### config.mk
export PLATFORM = ihp-sg13g2
export DESIGN_NAME = kc705_ethernet_rx_cmd_parser
export DESIGN_NICKNAME = d
export VERILOG_FILES = /design/src/rtl/kc705_rx_cmd_pkg.sv /design/src/rtl/kc705_rx_byte_packer.sv /design/src/rtl/kc705_ethernet_rx_cmd_parser.sv
export SDC_FILE = /design/constraint.sdc
export NUM_CORES = 1
export LEC_CHECK = 0
export ABC_CLOCK_PERIOD_IN_PS = 1850
export BUFFER_PORTS_ARGS = -buffer_cell sg13g2_buf_2
export CAP_MARGIN = 20
export CORE_ASPECT_RATIO = 1.4
export CORE_MARGIN = 20
export CORE_UTILIZATION = 55
export CTS_CLUSTER_DIAMETER = 100
export DETAILED_ROUTE_END_ITERATION = 10
export PLACE_DENSITY = 0.79
export SLEW_MARGIN = 0
export SYNTH_ARGS = -nofsm -noshare
export SYNTH_HDL_FRONTEND = slang
export SYNTH_SLANG_ARGS = --single-unit
export TNS_END_PERCENT = 50
### constraint.sdc
create_clock -name axi_tclk -period 1.85 [get_ports axi_tclk]
set_input_delay 0.185 -clock axi_tclk [delete_from_list [all_inputs] [get_ports axi_tclk]]
set_output_delay 0.185 -clock axi_tclk [all_outputs]
set_load 0.01 [all_outputs]
### src/rtl/kc705_rx_cmd_pkg.sv
// Shared types and helpers for the RX command parser: FSM state encoding,
// default write-command value and frame-length / byte-counter sizing.
package kc705_rx_cmd_pkg;

  typedef enum logic [2:0] {
    CMD    = 3'd0,
    ID     = 3'd1,
    REGS   = 3'd2,
    DRAIN  = 3'd3,
    COMMIT = 3'd4
  } state_t;

  // "WREG" in ASCII, big-endian
  localparam logic [31:0] WR_CMD_DEFAULT = 32'h5752_4547;

  function automatic int reg_map_len(input int reg_width, input int num_reg,
                                     input int cmd_length, input int pkt_id_length);
    return reg_width * num_reg + cmd_length + pkt_id_length;
  endfunction

  // Byte counter saturates at the frame length, so it must hold map_len itself.
  function automatic int byte_cnt_width(input int map_len);
    return $clog2(map_len + 1);
  endfunction

endpackage

### src/rtl/kc705_rx_byte_packer.sv
// Generic N-byte MSB-first packer. o_word is the word including the byte on
// i_byte this cycle, so o_word is complete exactly when o_done is high.
module kc705_rx_byte_packer #(
  parameter int N_BYTES = 4
) (
  input  logic                   clk,
  input  logic                   rst,
  input  logic                   i_clear,
  input  logic                   i_en,
  input  logic [7:0]             i_byte,
  output logic [8*N_BYTES-1:0]   o_word,
  output logic                   o_done
);

  localparam int CW = (N_BYTES > 1) ? $clog2(N_BYTES) : 1;
  localparam logic [CW-1:0] LAST_IDX = CW'(N_BYTES - 1);

  logic [8*(N_BYTES-1)-1:0] r_word;
  logic [CW-1:0]            r_cnt;

  assign o_word = {r_word, i_byte};
  assign o_done = i_en && (r_cnt == LAST_IDX);

  always_ff @(posedge clk) begin
    if (rst || i_clear) begin
      r_word <= '0;
      r_cnt  <= '0;
    end else if (i_en) begin
      r_word <= o_word[8*(N_BYTES-1)-1:0];
      r_cnt  <= o_done ? '0 : r_cnt + 1'b1;
    end
  end

endmodule

### src/rtl/kc705_ethernet_rx_cmd_parser.sv
// Parses RX payload bytes into command, packet ID and a shadowed register map,
// streaming register words on AXIS. Optional statistics counters: `RX_CMD_STATS_EN.
module kc705_ethernet_rx_cmd_parser
  import kc705_rx_cmd_pkg::*;
#(
  parameter int REG_WIDTH     = 4,
  parameter int NUM_REG       = 6,
  parameter int CMD_LENGTH    = 4,
  parameter int PKT_ID_LENGTH = 4,
  parameter logic [8*CMD_LENGTH-1:0] WR_CMD = WR_CMD_DEFAULT
) (
  input  logic                              axi_tclk,
  input  logic                              axi_treset,
  input  logic [7:0]                        tdata,
  input  logic                              tvalid,
  input  logic                              tlast,
  output logic                              tready,
  output logic [8*CMD_LENGTH-1:0]           cmd,
  output logic [8*PKT_ID_LENGTH-1:0]        pkt_id,
  output logic                              cmd_valid,
  output logic [8*REG_WIDTH*NUM_REG-1:0]    reg_map,
  output logic                              reg_map_valid,
  output logic [8*REG_WIDTH-1:0]            reg_map_axis_tdata,
  output logic                              reg_map_axis_tvalid,
  output logic                              reg_map_axis_tlast,
  input  logic                              reg_map_axis_tready,
  output logic                              pkt_err,
  output logic                              pkt_ovf,
  output logic [15:0]                       frame_count,
  output logic [15:0]                       err_count,
  output state_t                            dbg_state
);

  localparam int RW          = 8 * REG_WIDTH;
  localparam int REG_MAP_LEN = reg_map_len(REG_WIDTH, NUM_REG, CMD_LENGTH, PKT_ID_LENGTH);
  localparam int BCW         = byte_cnt_width(REG_MAP_LEN);
  localparam int WIW         = (NUM_REG > 1) ? $clog2(NUM_REG) : 1;
  localparam logic [BCW-1:0] LEN_C     = BCW'(REG_MAP_LEN);
  localparam logic [BCW-1:0] LEN_M1    = BCW'(REG_MAP_LEN - 1);
  localparam logic [WIW-1:0] LAST_WORD = WIW'(NUM_REG - 1);

  state_t                         r_state;
  logic [BCW-1:0]                 r_byte_cnt;
  logic [WIW-1:0]                 r_word_idx;
  logic                           r_is_wr;
  logic                           r_ovf_seen;
  logic [8*CMD_LENGTH-1:0]        r_cmd_hold;
  logic [RW-1:0]                  r_shadow [NUM_REG];
  logic [8*CMD_LENGTH-1:0]        r_cmd;
  logic [8*PKT_ID_LENGTH-1:0]     r_pkt_id;
  logic                           r_cmd_valid;
  logic [RW*NUM_REG-1:0]          r_reg_map;
  logic                           r_reg_map_valid;
  logic [RW-1:0]                  r_axis_tdata;
  logic                           r_axis_tvalid;
  logic                           r_axis_tlast;
  logic                           r_pkt_err;
  logic                           r_pkt_ovf;

  logic                           w_beat;
  logic                           w_short;
  logic                           w_over;
  logic                           w_cmd_done;
  logic                           w_id_done;
  logic                           w_reg_done;
  logic [8*CMD_LENGTH-1:0]        w_cmd_word;
  logic [8*PKT_ID_LENGTH-1:0]     w_id_word;
  logic [RW-1:0]                  w_reg_word;

  // Handshake: a byte moves on tvalid&tready. tready drops whenever the output
  // word slot is occupied and not draining, during COMMIT, and during reset.
  assign tready  = !axi_treset && (r_state != COMMIT) &&
                   (!r_axis_tvalid || reg_map_axis_tready);
  assign w_beat  = tvalid && tready;
  assign w_short = w_beat && tlast && (r_byte_cnt < LEN_M1);
  assign w_over  = w_beat && (r_byte_cnt == LEN_C) && !r_ovf_seen;

  kc705_rx_byte_packer #(.N_BYTES(CMD_LENGTH)) u_cmd_packer (
    .clk     (axi_tclk),
    .rst     (axi_treset),
    .i_clear (w_short),
    .i_en    (w_beat && (r_state == CMD)),
    .i_byte  (tdata),
    .o_word  (w_cmd_word),
    .o_done  (w_cmd_done)
  );

  kc705_rx_byte_packer #(.N_BYTES(PKT_ID_LENGTH)) u_id_packer (
    .clk     (axi_tclk),
    .rst     (axi_treset),
    .i_clear (w_short),
    .i_en    (w_beat && (r_state == ID)),
    .i_byte  (tdata),
    .o_word  (w_id_word),
    .o_done  (w_id_done)
  );

  kc705_rx_byte_packer #(.N_BYTES(REG_WIDTH)) u_reg_packer (
    .clk     (axi_tclk),
    .rst     (axi_treset),
    .i_clear (w_short),
    .i_en    (w_beat && (r_state == REGS)),
    .i_byte  (tdata),
    .o_word  (w_reg_word),
    .o_done  (w_reg_done)
  );

  always_ff @(posedge axi_tclk) begin
    if (axi_treset) begin
      r_state         <= CMD;
      r_byte_cnt      <= '0;
      r_word_idx      <= '0;
      r_is_wr         <= 1'b0;
      r_ovf_seen      <= 1'b0;
      r_cmd_hold      <= '0;
      for (int i = 0; i < NUM_REG; i++) r_shadow[i] <= '0;
      r_cmd           <= '0;
      r_pkt_id        <= '0;
      r_cmd_valid     <= 1'b0;
      r_reg_map       <= '0;
      r_reg_map_valid <= 1'b0;
      r_axis_tdata    <= '0;
      r_axis_tvalid   <= 1'b0;
      r_axis_tlast    <= 1'b0;
      r_pkt_err       <= 1'b0;
      r_pkt_ovf       <= 1'b0;
    end else begin
      r_cmd_valid     <= 1'b0;
      r_reg_map_valid <= 1'b0;
      r_pkt_err       <= 1'b0;
      r_pkt_ovf       <= 1'b0;

      if (r_axis_tvalid && reg_map_axis_tready) r_axis_tvalid <= 1'b0;
      // A completed word is streamed even if its last byte also ends a short frame.
      if (w_reg_done && r_is_wr) begin
        r_axis_tdata  <= w_reg_word;
        r_axis_tvalid <= 1'b1;
        r_axis_tlast  <= (r_word_idx == LAST_WORD);
      end

      if (w_beat && (r_byte_cnt != LEN_C)) r_byte_cnt <= r_byte_cnt + 1'b1;
      if (w_over) begin
        r_pkt_ovf  <= 1'b1;
        r_ovf_seen <= 1'b1;
      end

      if (w_short) begin
        r_pkt_err  <= 1'b1;
        r_state    <= CMD;
        r_byte_cnt <= '0;
        r_word_idx <= '0;
        r_ovf_seen <= 1'b0;
      end else begin
        case (r_state)
          CMD: if (w_cmd_done) begin
            r_cmd_hold <= w_cmd_word;
            r_state    <= ID;
          end
          ID: if (w_id_done) begin
            r_cmd       <= r_cmd_hold;
            r_pkt_id    <= w_id_word;
            r_cmd_valid <= 1'b1;
            r_is_wr     <= (r_cmd_hold == WR_CMD);
            r_state     <= (r_cmd_hold == WR_CMD) ? REGS : DRAIN;
          end
          REGS: if (w_reg_done) begin
            r_shadow[r_word_idx] <= w_reg_word;
            if (r_word_idx == LAST_WORD) begin
              r_word_idx <= '0;
              r_state    <= tlast ? COMMIT : DRAIN;
            end else begin
              r_word_idx <= r_word_idx + 1'b1;
            end
          end
          DRAIN: if (w_beat && tlast) r_state <= COMMIT;
          COMMIT: begin
            if (r_is_wr) begin
              for (int i = 0; i < NUM_REG; i++)
                r_reg_map[(NUM_REG-1-i)*RW +: RW] <= r_shadow[i];
              r_reg_map_valid <= 1'b1;
            end
            r_state    <= CMD;
            r_byte_cnt <= '0;
            r_ovf_seen <= 1'b0;
          end
          default: r_state <= CMD;
        endcase
      end
    end
  end

`ifdef RX_CMD_STATS_EN
  logic [15:0] r_frame_count;
  logic [15:0] r_err_count;

  always_ff @(posedge axi_tclk) begin
    if (axi_treset) begin
      r_frame_count <= '0;
      r_err_count   <= '0;
    end else begin
      if ((r_state == COMMIT) && r_is_wr) r_frame_count <= r_frame_count + 1'b1;
      if (w_short) r_err_count <= r_err_count + 1'b1;
    end
  end

  assign frame_count = r_frame_count;
  assign err_count   = r_err_count;
`else
  assign frame_count = '0;
  assign err_count   = '0;
`endif

  assign cmd                 = r_cmd;
  assign pkt_id              = r_pkt_id;
  assign cmd_valid           = r_cmd_valid;
  assign reg_map             = r_reg_map;
  assign reg_map_valid       = r_reg_map_valid;
  assign reg_map_axis_tdata  = r_axis_tdata;
  assign reg_map_axis_tvalid = r_axis_tvalid;
  assign reg_map_axis_tlast  = r_axis_tlast;
  assign pkt_err             = r_pkt_err;
  assign pkt_ovf             = r_pkt_ovf;
  assign dbg_state           = r_state;

endmodule
==> results.ini <==
[run_status]
status=complete, but fails checks
violations=fanout limit

[grt]
grt_pass1_wl_um=157000
grt_pass1_vias=21000
grt_max_degree=17
antenna_found_initial=0
grt_overflow=0
grt_usage=0.120

[setup_path]
reg2reg_to=r_shadow[4][23]
reg2reg_depth=11
slowest_stage=nor4_2
crit_chain=nand2b_2 -> nor4_2 -> nand3b_1 -> buf_2 -> nor4_2 -> buf_2 -> buf_8 -> buf_1 -> buf_4 -> nand2_2 -> o21ai_1
critPathKind=flop to flop
cp_data_required_time_ns=2.04
crit_start=dbg_state[2]
cp-end-kind=flop
arrival_ns=1.95
endpoint=r_shadow[4][23]
startpoint_type=flop
cp_slowest_stage_delay_ns=0.24
r2r_slack_ns=0.1
r2r_start=dbg_state[2]
cp_max_fo=8

[cells_and_area]
final_nets=3863
areaGrowthSynthToFinish_pct=23.5
instances_no_fill=3852
stdcell_area_sq_um=59700
fill_cells=4122
antenna_cells=0
drive_gt1_frac=0.145

[detailed_routing]
first_iter_violations=1137
drt_first_pass_iters=4
viasPerCell=5.39
drcViolationCount=0
vias=20800
wire_per_inst_um=27.3
finalWirelength_um=105000
ant_nets=0

[cts]
root_buffer=buf_16
ctsLongestPathBuffers=3
h-tree-depth=4
insertion_delay_ns=0.33
clk_pin_slew_worst_paths_ns=0.03
cts_buffers=94
holdBufCountCts=0
cts_sinks=610
cts_tree=built

[die]
num_tap_cells=0
io_pins=343
dieArea_sq_um=114000
core_area_sq_um=87000
die_y_um=391
start_util=0.556
core.rowCount=92
die_w_um=291

[power_and_ir_drop]
ir_drop_v=0.0138
p_total_mw=29.9
p_leak_nw=2030
powerDensity_nw_per_um2=501

[placed_design]
place_area_sq_um=55200
post-place-cells=3752
place_congestion=0.556
hpwl_um=81200
pre_cts_slack_ns=-0.0694
portBuffers=310

[sta]
setup_viol=0
worst_pin_slew_ns=0.401
fmax_mhz=571
drv_slew=0
rsz0062_at_grt=true
skew_ns=0.00830
hold_violations=0
drv_fanout=1
relSlewSlack=0.840
period_needed_ns=1.75
setup_tns_ns=0
period_share=0.947
worst_slack_ns=0.0978

[synth]
yosysWarnings=1
syn_area_per_cell_sq_um=17.6
synthTopCellsByArea=dfrbpq_1 62%, nand2_1 15%, a21oi_1 7.5%
ys_seq_area_frac=0.618
ys_ff_latch=610
synth.distinct_cells=35
yosysTopAreaCellShare=0.618
synth_ff_type=dfrbpq_1
netlist_area_sq_um=48400
synth_top_cell_by_area=dfrbpq_1
synth_cells=2741

[flow_run]
maxCapViolCount=0

[min_path]
worstHoldStart=tdata[0]
hold_path_class=input pin to flop

-- synth_stat cells, types with 32 or more instances --
master / n
a21oi_1: 401
a22oi_1: 67
buf_1: 151
buf_2: 49
buf_4: 32
buf_8: 46
dfrbpq_1: 610
inv_1: 73
nand2_1: 987
nand2_2: 70
nor2_1: 33
o21ai_1: 131
-- per-layer routing --
metal	vias up	wire [um]	track usage
Metal1	10900	-	-
Metal2	9425	55000	0.298
Metal3	460	47100	0.190
Metal4	7	3110	0.00120
Metal5	-	49	0
-- through the flow --
stage / hold slack [ns] / util
detailed placement: 0.281 / 0.635
global route: 0.0542 / 0.686
global placement: 0.280 / 0.635
floorplan: 0.244 / -
finish: 0.0894 / 0.686
CTS: 0.0324 / 0.686
-- worst max-delay path, delay by kind of cell (launching register included) --
kind,cells,cell delay [ns]
buffers and inverters,5,0.67
DFF,1,0.22
and+or+nand+nor,5,0.69
AOI/OAI and AO/OA,1,0.05
-- cell type report --
| type | count | area (sq um) | share of cell area |
|---|---|---|---|
| Clock buffer | 98 | 4450 | 0.0745 |
| Inverter | 74 | 405 | 0.00678 |
| Multi-Input combinational cell | 1770 | 14700 | 0.246 |
| Sequential cell | 610 | 29900 | 0.501 |
| Tie cell | 642 | 4660 | 0.0780 |
| Timing Repair Buffer | 658 | 5650 | 0.0946 |
-- cells in the final DEF, fill, tap and decap left out, drive strengths merged --
cell / count
a21oi: 401
o21ai: 131
nand4: 6
nand3: 5
xor2: 7
nor3: 7
dfrbpq: 610
nor2b: 14
and4: 2
and2: 10
or2: 2
or4: 1
xnor2: 5
inv: 74
tielo: 32
mux2: 2
tiehi: 610
nand3b: 2
a221oi: 1
nand2: 1057
and3: 1
nor4: 10
a22oi: 67
nand2b: 5
nor2: 34
buf: 756
-- flip-flops by register name (all words and copies together) (netlist names) --
name,count
u_reg_packer.r_word,24
reg_map_valid,1
r_is_wr,1
u_id_packer.r_cnt,2
reg_map_axis_tvalid,1
reg_map,192
r_ovf_seen,1
u_reg_packer.r_cnt,2
r_cmd_hold,32
pkt_id,32
cmd_valid,1
cmd,32
u_cmd_packer.r_cnt,2
u_cmd_packer.r_word,24
pkt_err,1
r_word_idx,3
pkt_ovf,1
reg_map_axis_tdata,32
r_shadow,192
u_id_packer.r_word,24
r_byte_cnt,6
dbg_state,3
reg_map_axis_tlast,1
-- kinds of logic (layout without fill, tap and decap cells) --
kind of cell / after synthesis / after routing / synth area share
other: 2 / 642 / 0.000300
XOR/XNOR: 12 / 12 / 0.00360
buffers and inverters: 359 / 830 / 0.0788
AND/OR/NAND/NOR: 1156 / 1156 / 0.183
flip-flops: 610 / 610 / 0.618
AO/OA/AOI/OAI: 600 / 600 / 0.115
multiplexers: 2 / 2 / 0.000750
-- worst min path at each step --
stage	slack, ns	cells past startpoint	end
CTS	0.03	3	pkt_id[0]
finish	0.09	3	r_shadow[0][0]
floorplan	0.24	1	pkt_ovf
global placement	0.28	2	reg_map[92]
detailed placement	0.28	2	reg_map[94]
global route	0.05	3	pkt_id[0]
-- power breakdown --
part,switching (mW),total [mW],internal [mW]
combinational,0.387,0.453,0.0654
sequential,0.00963,17.9,17.9
clock,3.85,11.5,7.69
total,4.25,29.9,25.6
-- repair_timing --
action | in CTS | in global routing
endpoints found under the setup margin | 0 | 71
resized for setup | 0 | 7
setup buffers | 0 | 2
Power figures use the tool's default switching activity.
